## src/rtl/if_fetch_stage.sv

```systemverilog
// Instruction-fetch stage: owns the PC, runs the req/ack handshake to instruction
// memory and holds the fetched word for the main controller decoder.
//
// state    | meaning
// ---------+----------------------------------------------------------
// ST_RST   | one idle cycle after reset release, no request
// ST_FETCH | imem_req high at pc, waiting for imem_ack
// ST_VALID | instr holds an unconsumed word, waiting for consume
// ST_HALT  | misaligned redirect seen, frozen until rst_n
module if_fetch_stage #(
    parameter int                XLEN      = 32,
    parameter logic [XLEN-1:0]   RESET_PC  = '0,
    parameter logic [31:0]       NOP_INSTR = 32'h0000_0013
) (
    input  logic            clk,
    input  logic            rst_n,
    output logic            imem_req,
    output logic [XLEN-1:0] imem_addr,
    input  logic            imem_ack,
    input  logic [31:0]     imem_rdata,
    output logic [31:0]     instr,
    output logic [6:0]      opcode,
    output logic [XLEN-1:0] pc_out,
    output logic [XLEN-1:0] pc_plus4,
    output logic            instr_valid,
    input  logic            instr_ready,
    input  logic            stall,
    input  logic            redirect,
    input  logic [XLEN-1:0] redirect_target,
    output logic            misaligned
);

    localparam logic [1:0] ST_RST   = 2'd0;
    localparam logic [1:0] ST_FETCH = 2'd1;
    localparam logic [1:0] ST_VALID = 2'd2;
    localparam logic [1:0] ST_HALT  = 2'd3;

    logic [1:0]      state;
    logic [XLEN-1:0] pc;
    logic [XLEN-1:0] pc_q;
    logic [31:0]     instr_q;
    logic            misaligned_q;
    logic            consume;

    assign consume = instr_ready & ~stall;

    // pc is the next fetch address; pc_q tags the word sitting in instr_q.
    always_ff @(posedge clk or negedge rst_n) begin
        if (!rst_n) begin
            state        <= ST_RST;
            pc           <= RESET_PC;
            pc_q         <= RESET_PC;
            instr_q      <= NOP_INSTR;
            misaligned_q <= 1'b0;
        end else begin
            case (state)
                ST_RST: begin
                    state <= ST_FETCH;
                end
                ST_FETCH: begin
                    if (imem_ack) begin
                        instr_q <= imem_rdata;
                        pc_q    <= pc;
                        state   <= ST_VALID;
                    end
                end
                ST_VALID: begin
                    if (consume) begin
                        if (!redirect) begin
                            pc    <= pc_q + XLEN'(4);
                            state <= ST_FETCH;
                        end else if (redirect_target[1:0] == 2'b00) begin
                            pc    <= redirect_target;
                            state <= ST_FETCH;
                        end else begin
                            misaligned_q <= 1'b1;
                            instr_q      <= NOP_INSTR;
                            state        <= ST_HALT;
                        end
                    end
                end
                ST_HALT: begin
                    state <= ST_HALT;
                end
                default: begin
                    state <= ST_RST;
                end
            endcase
        end
    end

    assign imem_req    = (state == ST_FETCH);
    assign imem_addr   = pc;
    assign instr       = instr_q;
    assign opcode      = instr_q[6:0];
    assign pc_out      = pc_q;
    assign pc_plus4    = pc_q + XLEN'(4);
    assign instr_valid = (state == ST_VALID);
    assign misaligned  = misaligned_q;

endmodule
```

## config.mk

```make
export PLATFORM = ihp-sg13g2
export DESIGN_NAME = if_fetch_stage
export DESIGN_NICKNAME = d
export VERILOG_FILES = /design/src/rtl/if_fetch_stage.sv
export SDC_FILE = /design/constraint.sdc
export NUM_CORES = 1
export LEC_CHECK = 0
export BUFFER_PORTS_ARGS = -buffer_cell sg13g2_buf_2
export CAP_MARGIN = 20
export CORE_AREA = 20 20 174 139
export CTS_BUF_LIST = sg13g2_buf_8
export DETAILED_ROUTE_END_ITERATION = 10
export DIE_AREA = 0 0 194 159
export PLACE_DENSITY = 0.83
export SYNTH_ARGS = -nofsm -noshare
export SYNTH_HDL_FRONTEND = slang
export SYNTH_SLANG_ARGS = --single-unit
```

## constraint.sdc

```tcl
create_clock -name clk -period 1.84 [get_ports clk]
set_input_delay 0.368 -clock clk [delete_from_list [all_inputs] [get_ports clk]]
set_output_delay 0.368 -clock clk [all_outputs]
set_load 0.01 [all_outputs]
```

==> key figures, run 1 <==
Timing
  – Max Transition Viols Final: 0
  – Setup TNS: 0 ns
  – Tcrit/Tclk final: 0.990
  – Hold WS: 0.280 ns
  – Tightest Pin Transition: 0.416 ns
  – Clk_skew: 0.00524 ns
  – Slew HR: 0.834
  – Max Freq: 0.549 GHz
  – Post-route minimum period: 1.82 ns
  – Final Hold Viols: 0
  – PnR worst setup slack: 0.0186 ns
  – Final Setup Violations: 0
  – Max-fanout violation count: 1
  – Unrepaired setup endpoints after global routing: true

GRT
  – GR Overflow Total: 0
  – Largest net degree at the start of global routing: 17
  – Initial antenna violation count: 0
  – Global-route wire length before repair: 34.4 mm
  – All-Layer GR Usage: 0.0981
  – Vias in the first global route: 4713

Floorplanning
  – Die Y: 159 um
  – Core ar.: 17400 sq um
  – Tapcells: 0
  – # IOs: 208
  – Die width: 194 um
  – FP Rows: 30
  – Die area: 30800 sq um
  – Initial Util: 0.522

Final layout
  – Most frequent cells in the layout: buf_2 (216), dfrbpq_1 (90), buf_1 (77)
  – Diodes inserted: 0
  – Reg area: 4870 sq um
  – Layout cell share with drive strength beyond 1: 0.327
  – Post-Route Utilization: 0.670
  – Area Growth Syn to Fin: 28.4%
  – Multi-input gate area: 3460 sq um
  – Final nets: 850
  – Fill cell count: 828
  – Commonest non-fill, non-tap cell in the layout: buf_2

Place
  – DPL Wire Length: 19.4 mm
  – Buffers on Ports: 207
  – GPL Wtd Cong: 0.623
  – Post-place setup slack: 0.136 ns

Yosys
  – Mapped cell area: 9090 sq um
  – Synth top area share: 0.534
  – Register area share after synthesis: 0.534
  – Distinct cells, synth: 36
  – Yosys warns: 1
  – Synthesized net count: 587
  – Largest area contributor in the netlist: dfrbpq_1
  – Syn Inst Count: 517
  – Syn Area/Cell: 17.6 sq um
  – Top post-synthesis cells by area: dfrbpq_1 (53%), mux2_1 (7.2%), o21ai_1 (3.7%), a22oi_1 (3.6%), nand2_1 (3.4%)
  – Yosys reg bits: 99

Pwr
  – Power Total: 6680 uW
  – PD cells: 573 nW/um^2
  – VDD IR max: 12800 uV
  – Static Leak: 0.440 uW

Setup path
  – Worst-path cell chain: buf_1 > and4_1 > nand2_1 > nor4_1 > xor2_1 > buf_2
  – Slowest cell on crit path: nor4_1
  – CP max stage delay: 0.24 ns
  – Crit path required time: 1.47 ns
  – CP Class: reg -> out
  – Crit path max-delay family: simple AND/OR/NAND/NOR gates
  – Path depth of the worst reg2reg path: 6
  – FF-to-FF End: imem_addr[24]
  – WP buf/inv: 2
  – Flop2flop setup slack: 0.39 ns
  – WP data arrival: 1.45 ns
  – Crit end category: output pin
  – CP Max Fanout: 6
  – Startpoint class of the critical path: flop
  – Crit Reg-Reg Startpoint: state[1]

Hold path
  – Hold wc startpoint: imem_rdata[0]
  – Sink of the worst hold path: instr[0]
  – Hold Crit Class: in -> reg
  – Hold depth: 2

Drt
  – Number of vias per cell: 5.96
  – Vias: 4715
  – Drt drc: 0
  – Post-DRT Antenna Nets: 0
  – Initial drt markers: 357
  – Routed WL per cell: 30.2 um
  – Routed Wire Length: 23.9 mm
  – First-pass DRT Iterations: 4

Outcome
  – Violated checks: fanout limit
  – Status: finished with violations

CTS
  – CTS buffer count: 17
  – CTS tree: built
  – Clock root buffer master: buf_8
  – Skew-Pair Late Insertion Delay: 0.23 ns
  – Clock sinks: 99
  – Worst-path clk slew: 0.04 ns
  – Max clock buf depth: 2
  – H-Tree Depth: 4
  – Hold_buf cts: 0

Flow run
  – Max-cap violations: 0
[routing by layer]
layer / part of all wire / global-route usage / wire length (um)
Metal4: 0.031 / 0.00183 / 744
Metal3: 0.48 / 0.169 / 11400
Metal5: 0 / 0 / 0
Metal2: 0.49 / 0.227 / 11800
[worst max path at each step]
| stage | from | end | slack (ns) | cells past startpoint |
|---|---|---|---|---|
| detailed placement | pc_out[3] | pc_plus4[31] | 0.14 | 6 |
| global route | pc_out[9] | pc_plus4[23] | -0.06 | 6 |
| floorplan | pc_out[19] | pc_plus4[31] | 0.30 | 6 |
| CTS | pc_out[13] | pc_plus4[31] | 0.002 | 6 |
| global placement | pc_out[3] | pc_plus4[25] | 0.22 | 6 |
| finish | pc_out[9] | pc_plus4[27] | 0.02 | 6 |
[per-stage QoR]
step           instances  cell area [sq um]
6_report             791              11700
4_1_cts              770              11500
5_1_grt              791              11700
2_1_floorplan        517               9090
3_5_place_dp         732              10900
3_3_place_gp         732              10900
[power by group]
part | total, uW | switching, uW | internal (uW)
Sequential | 4020 | 308 | 3710
Clock | 1250 | 550 | 695
Combinational | 1420 | 741 | 679
Total | 6680 | 1600 | 5080
[registers in the layout (all words and copies together) (netlist names)]
| name | flops |
|---|---|
| imem_addr | 32 |
| instr | 32 |
| misaligned | 1 |
| pc_out | 32 |
| state | 2 |
[cells in the mapped netlist (all sizes together)]
cell type  number
a21o            9
a21oi          14
a221oi          2
a22oi          30
and2            7
and3            1
and4            4
buf            54
dfrbpq         99
inv            52
mux2           38
nand2          44
nand2b          3
nand3          27
nand3b          4
nand4          20
nor2           17
nor2b           4
nor3           11
nor4            7
o21ai          37
or2             3
or3             2
or4             2
xnor2          18
xor2            8
[repair_timing]
| item | CTS | global route |
|---|---|---|
| gates resized for setup | 1 | 15 |
| pin swaps | 7 | 11 |
| setup buffers | 8 | 21 |
| endpoints found under the setup margin | 11 | 16 |
[layout make-up]
| cell class | instances | area share |
|---|---|---|
| sequential | 99 | 0.417 |
| inverter | 52 | 0.0243 |
| multi-input combinational | 312 | 0.296 |
| clock inverter | 13 | 0.00606 |
| clock buffer | 17 | 0.0344 |
| timing repair buffer | 298 | 0.222 |
[logic make-up after synthesis]
family	synth area share
mux	0.0763
flops	0.534
xor+xnor	0.0415
compound gates	0.103
simple gates	0.158
buf+inv	0.0881
Power figures use the tool's default switching activity.
==> run 2: changes to the inputs <==
--- a/config.mk
+++ b/config.mk
@@ -5,12 +5,13 @@
 export SDC_FILE = /design/constraint.sdc
 export NUM_CORES = 1
 export LEC_CHECK = 0
+export ABC_AREA = 1
 export BUFFER_PORTS_ARGS = -buffer_cell sg13g2_buf_2
 export CAP_MARGIN = 20
-export CORE_AREA = 20 20 174 139
+export CORE_AREA = 20 20 170 136
 export CTS_BUF_LIST = sg13g2_buf_8
 export DETAILED_ROUTE_END_ITERATION = 10
-export DIE_AREA = 0 0 194 159
+export DIE_AREA = 0 0 190 156
 export PLACE_DENSITY = 0.83
 export SYNTH_ARGS = -nofsm -noshare
 export SYNTH_HDL_FRONTEND = slang
==> run 2 against run 1 <==
The run ends with fanout limit, setup timing unresolved. Largest cell class unchanged. Hold slack improved by 0.00093 ns. Sequential cell count stayed put. Clock power about the same. Power rose by 38%. Count of clock-buffer cells in the layout is the same. Design area decreased by 2.6%. Sequential share of layout area rose by 1.0 points. Worst setup slack worse by 0.60 ns. Routed wire length decreased by 6.6%. Maximum frequency decreased by 25%. Combinational power up 120%.
==> key figures, run 2 <==
Pwr
  – Sw frac: 0.303 (+0.0636)
  – Clock share of power: 0.135 (-0.051)
  – Static Leak: 0.393 uW (-11%)
  – Pint: 6450 uW (+27%)
  – Reported net switching power: 2800 uW (+75%)
  – VDD IR max: 11200 uV (-13%)
  – Sequential Power Share: 0.525 (-0.076)
  – Logic gate share of total power: 0.340 (+0.127)
  – PD cells: 813 nW/um^2 (+42%)

Yosys
  – Synth top area share: 0.573 (+0.0389)
  – Yosys warns: 1 (unchanged)
  – Syn Inst Count: 547 (+5.8%)
  – Cell with the most instances after synthesis: o21ai_1
  – Register area share after synthesis: 0.573 (+0.0389)
  – Top post-synthesis cells by area: dfrbpq_1 (57%), o21ai_1 (12%), nand2_1 (7.6%), inv_1 (6.6%), a21oi_1 (3.7%)
  – Simple-Gate Fraction of Synth Area: 0.127 (-0.0307)
  – Syn Area/Cell: 15.5 sq um (-12%)
  – Post-synthesis compound-gate area fraction: 0.169 (+0.0661)
  – Post-synthesis mux area share: 0.00428 (-0.0720)
  – Top cells by count, synth: o21ai_1 (110), inv_1 (103), dfrbpq_1 (99)
  – Mapped cell area: 8470 sq um (-6.8%)
  – Xor and xnor area share after synthesis: 0.0291 (-0.0124)
  – Largest family of logic cells by synthesized area: compound AO/OA/AOI/OAI gates
  – Largest area contributor in the netlist: dfrbpq_1
  – Synthesized net count: 617 (+5.1%)
  – Synth Flop Type: dfrbpq_1
  – Distinct cells, synth: 21 (-42%)
  – Yosys reg bits: 99 (unchanged)

Drt
  – Routed Wire Length: 22.3 mm (-6.6%)
  – Number of vias per cell: 5.45 (-8.5%)
  – Initial drt markers: 215 (-40%)
  – First-pass DRT Iterations: 4 (unchanged)
  – Drt drc: 0 (unchanged)
  – Routed WL per cell: 26.3 um (-13%)
  – Post-DRT Antenna Nets: 0 (unchanged)
  – Vias: 4624 (-1.9%)

Final layout
  – Reg area: 4860 sq um (-0.19%)
  – Commonest non-fill, non-tap cell in the layout: buf_2
  – Diodes inserted: 0 (unchanged)
  – Fill cell count: 800 (-3.4%)
  – Multi-input gate area: 2840 sq um (-18%)
  – Final nets: 905 (+6.5%)
  – Layout cell share with drive strength beyond 1: 0.302 (-0.0255)
  – Area Growth Syn to Fin: 34.3%
  – Post-Route Utilization: 0.693 (+0.0227)
  – Most frequent cells in the layout: buf_2 (214), inv_1 (116), o21ai_1 (110)

Floorplanning
  – Die width: 190 um (-2.1%)
  – Die Y: 156 um (-1.9%)
  – # IOs: 208 (unchanged)
  – Initial Util: 0.516 (-0.00586)
  – Die area: 29600 sq um (-3.9%)
  – Core ar.: 16400 sq um (-5.7%)
  – Tapcells: 0 (unchanged)
  – FP Rows: 29 (-3.3%)

Outcome
  – Violated checks: fanout limit, setup timing
  – Status: finished with violations

Place
  – DPL Wire Length: 18.3 mm (-5.7%)
  – Buffers on Ports: 207 (unchanged)
  – GPL Wtd Cong: 0.603 (-3.2%)

Setup path
  – WP data arrival: 2.05 ns (+0.60 ns)
  – Critical path endpoint: pc_plus4[28]
  – Crit Reg-Reg Startpoint: pc_out[3]
  – Startpoint class of the critical path: flop
  – CP Launch Point: pc_out[3]
  – Path depth of the worst reg2reg path: 17 (+11)
  – CP Class: reg -> out
  – Flop2flop setup slack: -0.22 ns (-0.61 ns)
  – Crit path required time: 1.47 ns (about the same)
  – FF-to-FF End: imem_addr[31]
  – Crit end category: output pin
  – CP Max Fanout: 3 (-3)

Timing
  – Setup TNS: -7.20 ns (-7.20 ns)
  – Tightest Pin Transition: 0.258 ns (-0.158 ns)
  – Unrepaired setup endpoints after global routing: true
  – Max Freq: 0.413 GHz (-25%)
  – PnR worst setup slack: -0.583 ns (-0.602 ns)
  – Final Hold Viols: 0 (unchanged)
  – Post-route minimum period: 2.42 ns (+0.602 ns)
  – Slew HR: 0.897 (+0.0631)
  – Final Setup Violations: 27 (+27)
  – Max-fanout violation count: 1 (unchanged)
  – Clk_skew: 0.00468 ns (-0.000561 ns)
  – Max Transition Viols Final: 0 (unchanged)
  – Tcrit/Tclk final: 1.32 (+0.327)

CTS
  – CTS tree: built
  – Max clock buf depth: 2 (unchanged)
  – Hold_buf cts: 0 (unchanged)
  – Worst-path clk slew: 0.03 ns (about the same)
  – CTS buffer count: 17 (unchanged)
  – Clock root buffer master: buf_8
  – Clock sinks: 99 (unchanged)
  – Skew-Pair Late Insertion Delay: 0.23 ns (about the same)
  – H-Tree Depth: 4 (unchanged)

GRT
  – Vias in the first global route: 4821 (+2.3%)
  – Global-route wire length before repair: 33.7 mm (-2.1%)
  – All-Layer GR Usage: 0.101 (+0.00253)
  – GR Overflow Total: 0 (unchanged)
  – Largest net degree at the start of global routing: 17 (unchanged)
  – Initial antenna violation count: 0 (unchanged)

Hold path
  – Hold Crit Class: in -> reg

Flow run
  – Max-cap violations: 0 (unchanged)
-- run 2: cell types whose count changed after synthesis, moves of 21 or more --
cell     before  now
a21oi_1      14   35
a22oi_1      30    8
inv_1        52  103
mux2_1       36    2
nand2_1      43   89
o21ai_1      37  110
-- run 2: cells by family (layout without fill, tap and decap cells) --
kind of cell | Yosys count | count (layout)
AO/OA/AOI/OAI | 155 | 155
XOR/XNOR | 17 | 17
buffers and inverters | 140 | 441
flip-flops | 99 | 99
multiplexers | 2 | 2
AND/OR/NAND/NOR | 134 | 134
-- run 2: area by class of cell --
type	count	area share
inverter	103	0.0499
sequential	99	0.427
clock inverter	15	0.00718
clock buffer	17	0.0353
timing repair buffer	306	0.231
multi-input combinational	308	0.250
-- run 2: worst min path at each step --
stage          slack, ns          to  depth (start not counted)           from
6_report            0.28    instr[0]                          2  imem_rdata[0]
5_1_grt             0.27    instr[1]                          2  imem_rdata[1]
4_1_cts             0.27    instr[0]                          2  imem_rdata[0]
3_5_place_dp        0.28  misaligned                          1     misaligned
3_3_place_gp        0.27  misaligned                          1     misaligned
2_1_floorplan       0.27    instr[0]                          2       instr[0]
-- run 2: power groups by stage --
| stage | combinational [uW] | clock, uW | sequential, uW |
|---|---|---|---|
| after detailed placement | 3070 | 0 | 4870 |
| final | 3150 | 1250 | 4860 |
| after CTS | 3160 | 1270 | 4840 |
| after floorplan | 1190 | 0 | 4990 |
| after global placement | 2990 | 0 | 4810 |
| after global routing | 3460 | 1340 | 4940 |
-- run 2: critical path: stages, from the launching register on --
cell,delay [ns]
dfrbpq_2,0.19
nand2_2,0.06
nor3_2,0.10
nand4_1,0.13
buf_2,0.12
nor3_2,0.08
nand4_1,0.15
nor3_2,0.12
nand3_1,0.13
nor3_2,0.10
nand3_1,0.15
buf_1,0.11
nor2_2,0.07
buf_1,0.08
xor2_1,0.12
buf_2,0.11
-- run 2: per-stage QoR --
step,hold slack [ns],cells,area (sq um),setup WS [ns],power (uW)
finish,0.281,848,11400,-0.583,9250
floorplan,0.268,547,8490,-0.512,6180
global placement,0.273,796,10700,-0.282,7810
detailed placement,0.278,796,10700,-0.340,7940
CTS,0.268,857,11400,-0.546,9270
global route,0.275,848,11400,-0.810,9740
-- run 2: what timing repair did --
item,4_1_cts,5_1_grt
endpoints found under the setup margin,27,40
resized for setup,9,7
setup buffers,33,11
pin swaps,7,6
-- run 2: routing by layer --
| layer | up-vias | global-route usage | wire length (um) |
|---|---|---|---|
| Metal4 | 0 | 0 | 250 |
| Metal5 | - | 0 | 0 |
| Metal1 | 2395 | - | - |
| Metal2 | 2167 | 0.246 | 11600 |
| Metal3 | 62 | 0.167 | 10500 |
==> run 3: changes to the inputs <==
==> constraint.sdc (replaced) <==
create_clock -name clk -period 1.84 [get_ports clk]
set_input_delay 0.276 -clock clk [delete_from_list [all_inputs] [get_ports clk]]
set_output_delay 0.276 -clock clk [all_outputs]
set_load 0.01 [all_outputs]
==> run 3 against run 2 <==
Worst setup slack better by 0.092 ns. Routed wire length increased by 1.3%. The flow still finishes with violations (fanout limit, setup timing). Critical endpoint is now pc_plus4[30]. Via count down 1.4%. Die area stayed put. Clock power about the same.
==> key figures, run 3 (same netlist as run 2, synthesis figures left out) <==
Floorplanning
  – FP Rows: 29 (unchanged)
  – Die Y: 156 um (unchanged)
  – # IOs: 208 (unchanged)
  – Tapcells: 0 (unchanged)
  – Die width: 190 um (unchanged)
  – Core ar.: 16400 sq um (unchanged)
  – Die area: 29600 sq um (unchanged)
  – Initial Util: 0.516 (unchanged)

Place
  – DPL Wire Length: 18.5 mm (+1.2%)
  – GPL Wtd Cong: 0.613 (+1.7%)
  – Area post-placement: 10700 sq um (-0.10%)
  – Post-place setup slack: -0.279 ns (+0.0614 ns)
  – Buffers on Ports: 207 (unchanged)

Final layout
  – Most frequent cells in the layout: buf_2 (213), inv_1 (114), o21ai_1 (110)
  – Commonest non-fill, non-tap cell in the layout: buf_2
  – Area Growth Syn to Fin: 34.3% (unchanged)
  – Reg area: 4860 sq um (unchanged)
  – Multi-input gate area: 2830 sq um (-0.13%)
  – Design area: 11400 sq um (unchanged)
  – Post-Route Utilization: 0.693 (unchanged)
  – Final nets: 904 (-0.11%)
  – Layout cell share with drive strength beyond 1: 0.303 (+0.00107)
  – Diodes inserted: 0 (unchanged)
  – Fill cell count: 811 (+1.4%)

CTS
  – CTS buffer count: 17 (unchanged)
  – Clock sinks: 99 (unchanged)
  – Clock root buffer master: buf_8
  – Worst-path clk slew: 0.03 ns (about the same)
  – CTS tree: built
  – Max clock buf depth: 2 (unchanged)
  – Skew-Pair Late Insertion Delay: 0.24 ns (about the same)
  – H-Tree Depth: 4 (unchanged)

Setup path
  – WP data arrival: 2.05 ns (about the same)
  – CP Class: reg -> out
  – Crit end category: output pin
  – Path depth of the worst reg2reg path: 20 (+3)
  – Startpoint class of the critical path: flop
  – CP Max Fanout: 4 (+1)
  – Crit path required time: 1.56 ns (+0.09 ns)

Timing
  – Post-route minimum period: 2.33 ns (-0.0920 ns)
  – Final Setup Violations: 28 (+3.7%)
  – Max Transition Viols Final: 0 (unchanged)
  – Max Freq: 0.429 GHz (+3.9%)
  – Tightest Pin Transition: 0.329 ns (+0.0708 ns)
  – Tcrit/Tclk final: 1.27 (-0.0500)
  – Unrepaired setup endpoints after global routing: true
  – PnR worst setup slack: -0.491 ns (+0.0920 ns)
  – Max-fanout violation count: 1 (unchanged)
  – Slew HR: 0.869 (-0.0282)
  – Clk_skew: 0.00823 ns (+0.00355 ns)
  – Setup TNS: -6.37 ns (+0.829 ns)
  – Final Hold Viols: 0 (unchanged)

Pwr
  – PD cells: 815 nW/um^2 (+0.24%)
  – Sequential Power Share: 0.524 (about the same)
  – Reported net switching power: 2820 uW (+0.63%)
  – Logic gate share of total power: 0.341 (about the same)
  – Static Leak: 0.390 uW (-0.64%)
  – Pint: 6450 uW (about the same)
  – VDD IR max: 13600 uV (+22%)
  – Sw frac: 0.304 (+0.00118)
  – Clock share of power: 0.134 (about the same)

GRT
  – Vias in the first global route: 4703 (-2.4%)
  – GR Overflow Total: 0 (unchanged)
  – Initial antenna violation count: 0 (unchanged)
  – Global-route wire length before repair: 33.4 mm (-1.0%)
  – Largest net degree at the start of global routing: 17 (unchanged)
  – All-Layer GR Usage: 0.101 (unchanged)

Hold path
  – Hold depth: 2 (unchanged)
  – Hold Crit Class: in -> reg

Drt
  – Initial drt markers: 256 (+19%)
  – First-pass DRT Iterations: 4 (unchanged)
  – Routed Wire Length: 22.6 mm (+1.3%)
  – Drt drc: 0 (unchanged)
  – Number of vias per cell: 5.40 (-1.1%)
  – Vias: 4559 (-1.4%)
  – Routed WL per cell: 26.8 um (+1.7%)
  – Post-DRT Antenna Nets: 0 (unchanged)

Outcome
  – Status: finished with violations
  – Violated checks: fanout limit, setup timing

Flow run
  – Max-cap violations: 0 (unchanged)
## run 3: repair_timing
action / in CTS / in global routing
hold buffers: 0 / 0
pin swaps: 3 / 2
resized for setup: 9 / 10
setup buffers: 25 / 8
setup endpoints to repair: 26 / 35
cloned: 0 / 0
## run 3: metrics by stage
stage	std cells	power [uW]	hold WS (ns)
after floorplan	547	6180	0.268
after global placement	796	7800	0.276
after detailed placement	796	7950	0.274
after CTS	846	9270	0.171
after global routing	845	9760	0.152
final	845	9270	0.182
## run 3: critical path: stages (launching register included)
cell      delay (ns)
dfrbpq_2        0.19
nand2_2         0.06
nor3_2          0.11
nand4_1         0.12
buf_2           0.12
nor3_2          0.09
nand4_1         0.16
nor3_2          0.11
nand3_1         0.13
nor3_2          0.10
nand3_1         0.15
nor3_2          0.18
xor2_1          0.18
buf_2           0.12
## run 3: power by group through the flow
stage	logic [uW]	clock network, uW	registers (uW)
after floorplan	1190	0	4990
after global placement	2980	0	4820
after detailed placement	3080	0	4870
after CTS	3150	1270	4850
after global routing	3470	1350	4940
final	3160	1250	4860
## run 3: metal layers
layer   routed length (um)  up-vias  GRT usage
Metal5                   0        -          0
Metal3               10500       89      0.164
Metal1                   -     2391          -
Metal4                 445        0          0
Metal2               11700     2079      0.250
## run 3: final cells by class
class / count / area share
clock buffer: 17 / 0.0353
clock inverter: 13 / 0.00622
inverter: 103 / 0.0499
multi-input combinational: 308 / 0.249
sequential: 99 / 0.427
timing repair buffer: 305 / 0.232
## run 3: final timing paths
check	start	to	slack (ns)
hold reg to reg	misaligned	misaligned	0.28
max in group asynchronous	rst_n	imem_addr[27]	0.98
setup / recovery	pc_out[3]	pc_plus4[30]	-0.49
hold / removal	imem_rdata[4]	instr[4]	0.18
min in group asynchronous	rst_n	instr[4]	0.29
setup reg to reg	pc_out[3]	imem_addr[15]	-0.27
